===== src/rtl/alu_muldiv_sequencer.sv =====
// Iterative 32x32 unsigned MULTU/DIVU sequencer driving an external ALU_32.
// Optional MULDIV_EARLY_EXIT_EN: multiply finishes once remaining multiplier bits are zero.
`timescale 1ns/1ps
module alu_muldiv_sequencer #(
   parameter int WIDTH = 32,
   parameter int CNT_W = 6
) (
   input  logic             clk,
   input  logic             rst_n,
   input  logic             start,
   input  logic             op_div,
   input  logic [WIDTH-1:0] src_a,
   input  logic [WIDTH-1:0] src_b,
   output logic             busy,
   output logic             done,
   output logic             div_by_zero,
   output logic [WIDTH-1:0] hi,
   output logic [WIDTH-1:0] lo,
   output logic [WIDTH-1:0] alu_a,
   output logic [WIDTH-1:0] alu_b,
   output logic [3:0]       alu_op,
   input  logic [WIDTH-1:0] alu_result,
   input  logic             alu_cout
);

   typedef enum logic [1:0] {S_IDLE, S_RUN, S_DONE} state_t;

   state_t           r_state;
   logic [WIDTH-1:0] r_hi;
   logic [WIDTH-1:0] r_lo;
   logic [WIDTH-1:0] r_opnd;
   logic [CNT_W-1:0] r_cnt;
   logic             r_div;
   logic             r_busy;
   logic             r_done;
   logic             r_dbz;
`ifdef MULDIV_EARLY_EXIT_EN
   logic [WIDTH-1:0]   r_shadow;
   logic [2*WIDTH-1:0] w_shr;
   logic               w_exit;
`endif

   logic             w_run;
   logic             w_last;
   logic [WIDTH-1:0] w_r;
   logic [WIDTH-1:0] w_nhi;
   logic [WIDTH-1:0] w_nlo;

   assign w_run  = (r_state == S_RUN);
   assign w_last = (r_cnt == CNT_W'(WIDTH-1));
   assign w_r    = {r_hi[WIDTH-2:0], r_lo[WIDTH-1]};

   assign alu_a  = w_run ? (r_div ? w_r : r_hi) : '0;
   assign alu_b  = w_run ? r_opnd : '0;
   assign alu_op = w_run ? (r_div ? 4'b0110 : 4'b0010) : 4'b0000;

   assign busy        = r_busy;
   assign done        = r_done;
   assign div_by_zero = r_dbz;
   assign hi          = r_hi;
   assign lo          = r_lo;

   // Carry out of the add is the 65th product bit, shifted into hi[MSB].
   always_comb begin
      w_nhi = r_hi;
      w_nlo = r_lo;
      if (r_div) begin
         if (r_hi[WIDTH-1] | alu_cout) begin
            w_nhi = alu_result;
            w_nlo = {r_lo[WIDTH-2:0], 1'b1};
         end else begin
            w_nhi = w_r;
            w_nlo = {r_lo[WIDTH-2:0], 1'b0};
         end
      end else if (r_lo[0]) begin
         {w_nhi, w_nlo} = {alu_cout, alu_result, r_lo[WIDTH-1:1]};
      end else begin
         {w_nhi, w_nlo} = {1'b0, r_hi, r_lo[WIDTH-1:1]};
      end
   end

`ifdef MULDIV_EARLY_EXIT_EN
   assign w_shr  = {r_hi, r_lo} >> (CNT_W'(WIDTH) - r_cnt);
   assign w_exit = ~r_div & (r_shadow == '0);
`endif

   always_ff @(posedge clk or negedge rst_n) begin
      if (!rst_n) begin
         r_state  <= S_IDLE;
         r_hi     <= '0;
         r_lo     <= '0;
         r_opnd   <= '0;
         r_cnt    <= '0;
         r_div    <= 1'b0;
         r_busy   <= 1'b0;
         r_done   <= 1'b0;
         r_dbz    <= 1'b0;
`ifdef MULDIV_EARLY_EXIT_EN
         r_shadow <= '0;
`endif
      end else begin
         unique case (r_state)
            S_IDLE: begin
               if (start) begin
                  if (op_div && (src_b == '0)) begin
                     r_hi    <= src_a;
                     r_lo    <= '1;
                     r_dbz   <= 1'b1;
                     r_done  <= 1'b1;
                     r_state <= S_DONE;
                  end else begin
                     r_hi     <= '0;
                     r_lo     <= op_div ? src_a : src_b;
                     r_opnd   <= op_div ? src_b : src_a;
                     r_cnt    <= '0;
                     r_div    <= op_div;
                     r_dbz    <= 1'b0;
                     r_busy   <= 1'b1;
                     r_state  <= S_RUN;
`ifdef MULDIV_EARLY_EXIT_EN
                     r_shadow <= src_b;
`endif
                  end
               end
            end
            S_RUN: begin
`ifdef MULDIV_EARLY_EXIT_EN
               if (w_exit) begin
                  {r_hi, r_lo} <= w_shr;
                  r_busy       <= 1'b0;
                  r_done       <= 1'b1;
                  r_state      <= S_DONE;
               end else begin
                  r_hi     <= w_nhi;
                  r_lo     <= w_nlo;
                  r_cnt    <= r_cnt + CNT_W'(1);
                  r_shadow <= r_shadow >> 1;
                  if (w_last) begin
                     r_busy  <= 1'b0;
                     r_done  <= 1'b1;
                     r_state <= S_DONE;
                  end
               end
`else
               r_hi  <= w_nhi;
               r_lo  <= w_nlo;
               r_cnt <= r_cnt + CNT_W'(1);
               if (w_last) begin
                  r_busy  <= 1'b0;
                  r_done  <= 1'b1;
                  r_state <= S_DONE;
               end
`endif
            end
            S_DONE: begin
               r_done  <= 1'b0;
               r_state <= S_IDLE;
            end
            default: r_state <= S_IDLE;
         endcase
      end
   end

endmodule


===== config.mk =====
export PLATFORM = ihp-sg13g2
export DESIGN_NAME = alu_muldiv_sequencer
export DESIGN_NICKNAME = d
export VERILOG_FILES = /design/src/rtl/alu_muldiv_sequencer.sv
export SDC_FILE = /design/constraint.sdc
export NUM_CORES = 1
export LEC_CHECK = 0
export ABC_AREA = 0
export BUFFER_PORTS_ARGS = -buffer_cell sg13g2_buf_4
export CORE_AREA = 18 18 234 237
export CTS_BUF_LIST = sg13g2_buf_8
export DETAILED_ROUTE_END_ITERATION = 12
export DIE_AREA = 0 0 252 255
export GPL_TIMING_DRIVEN = 0
export PLACE_DENSITY = 0.54
export SYNTH_ARGS = -nofsm -noshare
export SYNTH_HDL_FRONTEND = slang
export SYNTH_SLANG_ARGS = --single-unit

===== constraint.sdc =====
create_clock -name clk -period 1.55 [get_ports clk]
set_clock_uncertainty 0.1 [all_clocks]
set_input_delay 0.155 -clock clk [delete_from_list [all_inputs] [get_ports clk]]
set_output_delay 0.155 -clock clk [all_outputs]
set_load 0.02 [all_outputs]

==> results_dict.tcl, run 1 <==
set metrics [dict create \
    status "complete, but fails checks" \
    violations "max-fanout violations" \
    pwr-share-clk_pct 9.2 \
    initialDrtViolationCount 427 \
    rows 57 \
    register_area_mm2 0.00530 \
    hpwl_mm 38.2 \
    cts_buffers 17 \
    ir_drop_mv 13.4 \
    end_kind "flop" \
    grt_pass1_vias 7920 \
    initial_core_util_pct 28.6 \
    worstReg2RegStart "r_state[1]" \
    leakagePower_nw 1880 \
    synth_comb_area_leader "compound AO/OA/AOI/OAI gates" \
    startpoint "src_b[10]" \
    hold_viol_final 0 \
    yosys.area_share.simple_pct 16.5 \
    io_buffers 233 \
    gp_congestion 0.541 \
    first_pass_iters 4 \
    tightest_slew_ns 0.289 \
    netlist_area_mm2 0.0133 \
    layout_setup_ws_ns 0.00945 \
    routedWlPerCell_um 37.7 \
    netlist_instances 868 \
    busiest_layer "Metal2" \
    path_class "in2reg" \
    overflow 0 \
    vias 7550 \
    combPwrFrac_pct 53.8 \
    die_area_mm2 0.0643 \
    seq_area_frac_synth_pct 39.8 \
    synth_top_cell_area_share_pct 39.8 \
    use_metal4_pct 0.102 \
    synth-compound-area-share_pct 18.3 \
    clk_latency_ns 0.24 \
    placedInstanceArea_mm2 0.0173 \
    antenna_found_initial 0 \
    die_height_um 255 \
    pwr-share-seq_pct 37.0 \
    worst_setup_path_start_kind "primary input" \
    drive_gt1_share_pct 27.8 \
    use_metal3_pct 15.6 \
    synth_cell_types 27 \
    slew_viol_final 0 \
    io_pins 236 \
    min_path_type "in2reg" \
    area_growth_pct 40.7 \
    ys.warnings.count 1 \
    drv_cap 0 \
    yosysTopAreaCell "dfrbpq_1" \
    max_slew_margin_pct 88.5 \
    taps 0 \
    core-area_mm2 0.0464 \
    fillers 2913 \
    cts_tree "built" \
    root_buffer "buf_8" \
    synthTopCellsByArea "dfrbpq_1 (40%), mux2_1 (18%), o21ai_1 (9.0%)" \
    synth_mux_area_share_pct 17.9 \
    diodes 0 \
    synth_xor_area_share_pct 0.218 \
    setup_viol 0 \
    clk_path_buf_depth 2 \
    finalCriticalPeriod_ns 1.54 \
    syn_avg_cell_area_um2 15.3 \
    ant_nets 0 \
    cp_max_fo 8 \
    grtUsageTotal_pct 9.35 \
    grt_pass1_wl_mm 65.9 \
    drv_fanout 1 \
    pre_cts_slack_ns -0.759 \
    crit_required_ns 1.54 \
    synth_seq_cells 108 \
    wl_mm 45.9 \
    die_x_um 252 \
    p_int_mw 11.0 \
    fin_area_mm2 0.0187 \
    cp.arrival_ns 1.53 \
    reg2regPathDepth 8 \
    drc 0 \
    htreeDepth 4 \
    vias_per_cell 6.19 \
    max_freq_mhz 649 \
    endpoint "lo[30]" \
    metal2_usage_pct 22.4 \
    fin_nets 1318 \
    grt_max_degree 17 \
    fin_crit_sh_pct 99.4 \
    cts.sinks 108 \
    swShare_pct 34.2 \
    rr_endpoint "r_opnd[11]" \
    hold_start "src_a[2]" \
    p_per_area_mw_per_mm2 897 \
    multi_input_area_mm2 0.00713 \
    cts.clk_slew.worst_paths_ns 0.03 \
    r2r_slack_ns 0.08 \
    p_sw_mw 5.73 \
]
[metrics by stage]
step	utilization (%)	power (mW)	setup TNS [ns]	hold slack [ns]	instances
after floorplan	-	10.5	0	0.152	869
after detailed placement	37.3	14.1	-67.18	0.199	1189
final	40.3	16.8	0	0.0384	1219
after global placement	35.9	13.7	-19.80	0.198	1102
after global routing	40.3	17.7	-0.0221	0.0193	1219
after CTS	39.4	16.4	-0.00207	0.0217	1219
[worst min path at each step]
stage | to | slack (ns) | cells past startpoint
after global placement | div_by_zero | 0.20 | 2
after CTS | hi[2] | 0.02 | 3
after detailed placement | div_by_zero | 0.20 | 2
after global routing | hi[5] | 0.02 | 3
after floorplan | busy | 0.15 | 0
final | hi[2] | 0.04 | 3
[routing by layer]
layer	up-vias	wire, um
Metal1	3829	-
Metal2	3548	23200
Metal3	173	21600
Metal4	0	1130
Metal5	-	0
[flip-flops by register name, summed over array words and instances, names as in the netlist]
signal,count
r_cnt,6
busy,1
done,1
r_div,1
hi,32
r_opnd,32
div_by_zero,1
lo,32
r_state,2
[cell usage after synthesis (all sizes together)]
master  count
tielo       1
nand3       6
nor2       39
a21o        5
nand2     102
nand4       4
or3         1
nor2b       2
a21oi      39
nor3        1
xnor2       1
buf        82
o21ai     132
a22oi      33
nor4        7
inv        38
mux2      131
nand2b     69
and2       34
a221oi     32
dfrbpq    108
xor2        1
[power by group through the flow]
stage | Combinational [mW] | Clock [mW] | Sequential, mW
after floorplan | 4.16 | 0 | 6.33
after global placement | 7.51 | 0 | 6.21
after detailed placement | 7.89 | 0 | 6.23
after CTS | 8.65 | 1.57 | 6.21
after global routing | 9.69 | 1.67 | 6.33
final | 9.03 | 1.54 | 6.21
[cell type report]
| cell class | instances | share of cell area, % |
|---|---|---|
| Clock buffer | 17 | 2.15 |
| Clock inverter | 4 | 0.116 |
| Tie cell | 2 | 0.0777 |
| Buffer | 78 | 4.86 |
| Sequential cell | 108 | 28.3 |
| Timing Repair Buffer | 333 | 25.1 |
| Multi-Input combinational cell | 639 | 38.1 |
| Inverter | 38 | 1.17 |
[cells by family (layout without fill, tap and decap cells)]
family | count (synthesis) | in the layout
and+or+nand+nor | 265 | 265
AOI/OAI and AO/OA | 241 | 241
muxes | 131 | 131
buffers and inverters | 120 | 470
DFF | 108 | 108
xor gates and xnor gates | 2 | 2
other | 1 | 2
[worst max-delay path: stages]
cell and delay, ns:
buf_4 0.07, nor4_2 0.18, nand4_1 0.19, nor4_2 0.21, buf_2 0.13, nor2b_2 0.04
buf_8 0.09, buf_16 0.08, buf_16 0.08, buf_16 0.08, buf_16 0.07, a221oi_1 0.16
[layout by cell type (no fill, tap or decap), types with 6 or more instances in the layout]
master	Yosys	routed
buf_4	9	234
o21ai_1	132	132
mux2_1	131	131
buf_1	68	114
dfrbpq_1	108	105
nand2_1	102	102
nand2b_1	69	69
buf_8	0	50
inv_1	38	41
nor2_1	39	38
a22oi_1	33	33
a221oi_1	32	32
and2_1	34	30
a21oi_1	39	27
buf_2	3	20
a21oi_2	0	12
buf_16	2	9
nand3_1	6	6
[timing repair]
| item | 4_1_cts | 5_1_grt |
|---|---|---|
| setup endpoints to repair | 163 | 122 |
| setup buffers | 11 | 3 |
| pin swaps | 3 | 7 |
| hold buffers | 1 | 0 |
| hold endpoints to repair | 1 | 0 |
| gates resized for setup | 85 | 66 |
Note: power is estimated with default switching activity, not from simulation.
==> run 2, diff against run 1 <==
--- a/config.mk
+++ b/config.mk
@@ -11,8 +11,10 @@
 export CTS_BUF_LIST = sg13g2_buf_8
 export DETAILED_ROUTE_END_ITERATION = 12
 export DIE_AREA = 0 0 252 255
+export GPL_ROUTABILITY_DRIVEN = 0
 export GPL_TIMING_DRIVEN = 0
 export PLACE_DENSITY = 0.54
+export RECOVER_POWER = 25
 export SYNTH_ARGS = -nofsm -noshare
 export SYNTH_HDL_FRONTEND = slang
 export SYNTH_SLANG_ARGS = --single-unit
==> run 2 against run 1 <==
- the flow still finishes with violations (max-fanout violations)
- worst hold slack got worse by 0.0066 ns
- final area fell by 0.89%
- clock power barely moved
- utilization fell by 0.36 points
- fmax rose by 0.32%
- final cell count did not move
- critical path type unchanged
- via count barely moved
- worst setup slack improved by 0.0048 ns
- highest routed layer is now Metal5
- die area did not move
==> results_dict.tcl, run 2 (synthesis gave the netlist of run 1 again) <==
set metrics [dict create \
    htreeDepth 4 \
    fin_nets 1318 \
    taps 0 \
    final_common_cell "buf_4" \
    core-area_mm2 0.0464 \
    finalPower_mw 16.6 \
    diodes 0 \
    drv_cap 0 \
    tightest_slew_ns 0.287 \
    clk_path_buf_depth 2 \
    cts_buffers 17 \
    cts.clk_slew.worst_paths_ns 0.03 \
    grt_max_degree 17 \
    drv_fanout 1 \
    layout_common_cells "buf_4 (211), buf_1 (137), o21ai_1 (132)" \
    placedInstanceArea_mm2 0.0173 \
    io_pins 236 \
    grt_pass1_wl_mm 65.9 \
    reg2regPathDepth 8 \
    fin_crit_sh_pct 99.1 \
    cp.buffers_inverters 7 \
    routedWlPerCell_um 37.7 \
    antenna_found_initial 0 \
    crit_required_ns 1.54 \
    max_freq_mhz 651 \
    cpPeakStageDelay_ns 0.20 \
    r2r_slack_ns 0.08 \
    clk_latency_ns 0.24 \
    p_per_area_mw_per_mm2 898 \
    root_buffer "buf_8" \
    slew_viol_final 0 \
    status "complete, but fails checks" \
    initialDrtViolationCount 400 \
    max_slew_margin_pct 88.6 \
    path_class "in2reg" \
    die_height_um 255 \
    ir_drop_mv 12.7 \
    violations "max-fanout violations" \
    min_path_type "in2reg" \
    cp.arrival_ns 1.52 \
    rows 57 \
    cpMaxStageDelayCell "nor4_2" \
    hold_viol_final 0 \
    worstReg2RegStart "r_state[1]" \
    area_growth_pct 39.4 \
    hold_start "src_a[2]" \
    hold_end "hi[2]" \
    cts.sinks 108 \
    drive_gt1_share_pct 25.9 \
    leakagePower_nw 1890 \
    vias_per_cell 6.19 \
    rr_endpoint "r_opnd[11]" \
    finalSetupTns_ns 0 \
    wl_mm 46.0 \
    critPathTopFamily "simple AND/OR/NAND/NOR gates" \
    die_x_um 252 \
    first_pass_iters 4 \
    initial_core_util_pct 28.6 \
    grtUsageTotal_pct 9.35 \
    cp_max_fo 8 \
    io_buffers 233 \
    vias 7545 \
    die_area_mm2 0.0643 \
    hpwl_mm 38.2 \
    holdPathStages 3 \
    worst_setup_path_start_kind "primary input" \
    drc 0 \
    finalCriticalPeriod_ns 1.54 \
    overflow 0 \
    ant_nets 0 \
    path_cells "buf_4 -> nor4_2 -> nand4_1 -> nor4_2 -> buf_2 -> nor2b_2 -> buf_8 -> buf_16 -> buf_16 -> buf_16 -> buf_16 -> a221oi_1" \
    cts_tree "built" \
    grt_pass1_vias 7920 \
    fin_area_mm2 0.0185 \
    setup_viol 0 \
    end_kind "flop" \
    fillers 2930 \
    crit_path_frequent_cell "buf_16" \
]
-- run 2: changes by cell type in the layout (fill, tap and decap cells not counted) --
cell | previous run | this run
buf_1 | 114 | 137
buf_4 | 234 | 211
-- run 2: metal layers --
metal	global-route usage, %	vias to the layer above	wire, um
Metal5	0	-	5
Metal4	0.102	2	1150
Metal3	15.6	179	21600
Metal2	22.4	3533	23200
Metal1	-	3831	-
-- run 2: area by class of cell --
class / instances / area (um^2) / share of cell area, %
Multi-Input combinational cell: 639 / 7130 / 38.5
Sequential cell: 108 / 5300 / 28.6
Timing Repair Buffer: 333 / 4530 / 24.5
Buffer: 78 / 909 / 4.91
Clock buffer: 17 / 401 / 2.16
Inverter: 38 / 220 / 1.19
Clock inverter: 4 / 21.8 / 0.118
Tie cell: 2 / 14.5 / 0.0784
-- run 2: where the power goes --
group	internal, mW	switching, mW	total (mW)
logic	4.67	4.22	8.90
registers	5.43	0.778	6.20
clock network	0.809	0.726	1.54
total	10.9	5.73	16.6
-- run 2: metrics by stage --
| step | utilization, % | instances | worst slack (ns) | hold WS (ns) |
|---|---|---|---|---|
| floorplan | - | 869 | 0.188 | 0.152 |
| global placement | 35.9 | 1102 | -0.243 | 0.198 |
| detailed placement | 37.3 | 1189 | -0.759 | 0.199 |
| CTS | 39.4 | 1219 | -0.00207 | 0.0217 |
| global route | 39.9 | 1219 | -0.0112 | 0.0193 |
| finish | 39.9 | 1219 | 0.0143 | 0.0318 |
-- run 2: timing repair --
item	in CTS	in global routing
cloned	0	0
setup buffers	11	3
setup endpoints to repair	163	122
hold endpoints to repair	1	0
pin swaps	3	7
resized for setup	85	66
hold buffers	1	0
-- run 2: tightest hold or removal path, stage by stage --
cell	delay, ns
buf_4	0.06
inv_1	0.06
o21ai_1	0.07
-- run 2: worst max-delay path by stage --
stage / start / to / slack, ns / cells after the start
final: src_b[10] / lo[30] / 0.01 / 12
after global routing: r_div / alu_a[25] / -0.01 / 8
after CTS: r_state[1] / alu_b[1] / -0.002 / 10
after detailed placement: r_state[0] / alu_b[1] / -0.76 / 11
after global placement: r_state[0] / alu_b[1] / -0.24 / 8
after floorplan: src_b[13] / lo[25] / 0.19 / 8
==> run 3, diff against run 2 <==
--- a/config.mk
+++ b/config.mk
@@ -7,14 +7,15 @@
 export LEC_CHECK = 0
 export ABC_AREA = 0
 export BUFFER_PORTS_ARGS = -buffer_cell sg13g2_buf_4
-export CORE_AREA = 18 18 234 237
+export CORE_AREA = 18 18 200 276
 export CTS_BUF_LIST = sg13g2_buf_8
 export DETAILED_ROUTE_END_ITERATION = 12
-export DIE_AREA = 0 0 252 255
+export DIE_AREA = 0 0 218 294
 export GPL_ROUTABILITY_DRIVEN = 0
 export GPL_TIMING_DRIVEN = 0
-export PLACE_DENSITY = 0.54
+export PLACE_DENSITY = 0.55
 export RECOVER_POWER = 25
+export SETUP_SLACK_MARGIN = 0.05
 export SYNTH_ARGS = -nofsm -noshare
 export SYNTH_HDL_FRONTEND = slang
 export SYNTH_SLANG_ARGS = --single-unit
==> run 3 against run 2 <==
- the flow still finishes with violations (max-fanout violations)
- via count increased by 2.9%
- final area fell by 1.4%
- non-clock buffer count up 4
- worst hold slack got worse by 0.010 ns
- utilization decreased by 0.71 points
- first-iteration DRC count is 12% lower
- critical path depth shrank 1
- sequential power about the same
- flip-flop and latch count stayed put
- critical path type unchanged
- critical endpoint is now lo[29]
- largest power group unchanged
- highest routed layer unchanged
==> results_dict.tcl, run 3 (synthesis gave the netlist of run 1 again) <==
set metrics [dict create \
    grt_pass1_vias 7958 \
    status "complete, but fails checks" \
    combPwrFrac_pct 52.4 \
    drv_cap 0 \
    die_x_um 218 \
    root_buffer "buf_8" \
    cts.clk_slew.worst_paths_ns 0.03 \
    fin_crit_sh_pct 93.4 \
    grtUsageTotal_pct 9.47 \
    finalSetupTns_ns 0 \
    io_buffers 233 \
    path_class "in2reg" \
    clk_path_buf_depth 2 \
    routedWlPerCell_um 37.5 \
    leakagePower_nw 1890 \
    cts_buffers 17 \
    final_common_cell "buf_4" \
    pwr-share-seq_pct 38.1 \
    vias 7765 \
    dp.cells 1190 \
    antenna_found_initial 0 \
    startpoint "src_b[13]" \
    endpoint "lo[29]" \
    area_growth_pct 37.5 \
    fin_nets 1322 \
    rr_endpoint "hi[23]" \
    cts_tree "built" \
    drv_fanout 1 \
    grt_max_degree 17 \
    drc 0 \
    finalCriticalPeriod_ns 1.45 \
    hold_viol_final 0 \
    max_slew_margin_pct 89.1 \
    crit_required_ns 1.55 \
    clk_latency_ns 0.24 \
    hpwl_mm 38.3 \
    rows 68 \
    die_height_um 294 \
    pre_cts_slack_ns -0.748 \
    worst_setup_path_start_kind "primary input" \
    ir_drop_mv 26.6 \
    core-area_mm2 0.0466 \
    wl_mm 45.9 \
    hold_buffers 0 \
    min_path_type "in2reg" \
    layout_common_cells "buf_4 (208), buf_1 (158), o21ai_1 (132)" \
    layout_setup_ws_ns 0.103 \
    rsz0062_at_grt "yes" \
    vias_per_cell 6.35 \
    drive_gt1_share_pct 24.0 \
    hold_ws_ns 0.0218 \
    reg2regPathDepth 8 \
    fillers 3009 \
    grt_pass1_wl_mm 65.7 \
    setup_viol 0 \
    initialDrtViolationCount 353 \
    initial_core_util_pct 28.5 \
    swShare_pct 34.6 \
    first_pass_iters 5 \
    cp.arrival_ns 1.45 \
    max_freq_mhz 691 \
    worstReg2RegStart "hi[31]" \
    taps 0 \
    io_pins 236 \
    overflow 0 \
    ant_nets 0 \
    htreeDepth 4 \
    pwr-share-clk_pct 9.5 \
    tightest_slew_ns 0.272 \
    violations "max-fanout violations" \
    p_sw_mw 5.63 \
    p_per_area_mw_per_mm2 891 \
    r2r_slack_ns 0.15 \
    cp_max_fo 8 \
    slew_viol_final 0 \
    diodes 0 \
    cts.sinks 108 \
    stdcell_count 1223 \
    die_area_mm2 0.0641 \
    p_int_mw 10.6 \
    end_kind "flop" \
]
## run 3: changes by cell type in the layout (fill, tap and decap cells not counted), moves of 3 or more
| cell | change |
|---|---|
| buf_1 | +21 |
| a21oi_1 | +3 |
| buf_4 | -3 |
| a21oi_2 | -3 |
| buf_8 | -12 |
## run 3: layout make-up
cell class	count	area [um^2]	share of cell area [%]
Clock buffer	17	401	2.19
Multi-Input combinational cell	639	7110	38.9
Buffer	78	880	4.82
Sequential cell	108	5300	29.0
Timing Repair Buffer	337	4330	23.7
Clock inverter	4	21.8	0.119
Inverter	38	220	1.20
Tie cell	2	14.5	0.0794
## run 3: worst min-delay path by stage
stage	from	end	slack [ns]	cells past startpoint
6_report	start	done	0.02	3
5_1_grt	start	done	0.006	3
4_1_cts	start	done	0.003	3
3_5_place_dp	div_by_zero	div_by_zero	0.19	2
3_3_place_gp	div_by_zero	div_by_zero	0.20	2
2_1_floorplan	rst_n	busy	0.15	0
## run 3: timing repair
item | CTS | global route
resized for setup | 89 | 47
endpoints found under the setup margin | 159 | 133
pin swaps | 6 | 7
hold endpoints to repair | 0 | 0
setup buffers | 12 | 4
## run 3: power groups by stage
stage / registers, mW / logic [mW] / clock network [mW]
3_5_place_dp: 6.23 / 7.87 / 0
5_1_grt: 6.32 / 9.21 / 1.68
6_report: 6.20 / 8.53 / 1.55
4_1_cts: 6.22 / 8.54 / 1.58
3_3_place_gp: 6.23 / 7.46 / 0
2_1_floorplan: 6.33 / 4.16 / 0
## run 3: per-layer routing
metal / up-vias / track usage [%] / wire [um]
Metal1: 3825 / - / -
Metal3: 195 / 14.4 / 19900
Metal5: - / 0 / 34
Metal4: 5 / 0 / 1450
Metal2: 3740 / 24.6 / 24500
## run 3: critical path, stage by stage
cell,delay (ns)
buf_4,0.07
nor4_2,0.19
nand4_1,0.21
nor4_2,0.21
nor2b_2,0.07
buf_8,0.10
buf_16,0.08
buf_16,0.08
buf_16,0.07
buf_16,0.07
a221oi_1,0.13
## run 3: through the flow
step	total power [mW]	utilization, %	cell area [um^2]
after floorplan	10.5	-	13300
after detailed placement	14.1	37.1	17300
after CTS	16.3	39.2	18300
after global routing	17.2	39.2	18300
final	16.3	39.2	18300
after global placement	13.7	35.8	16700
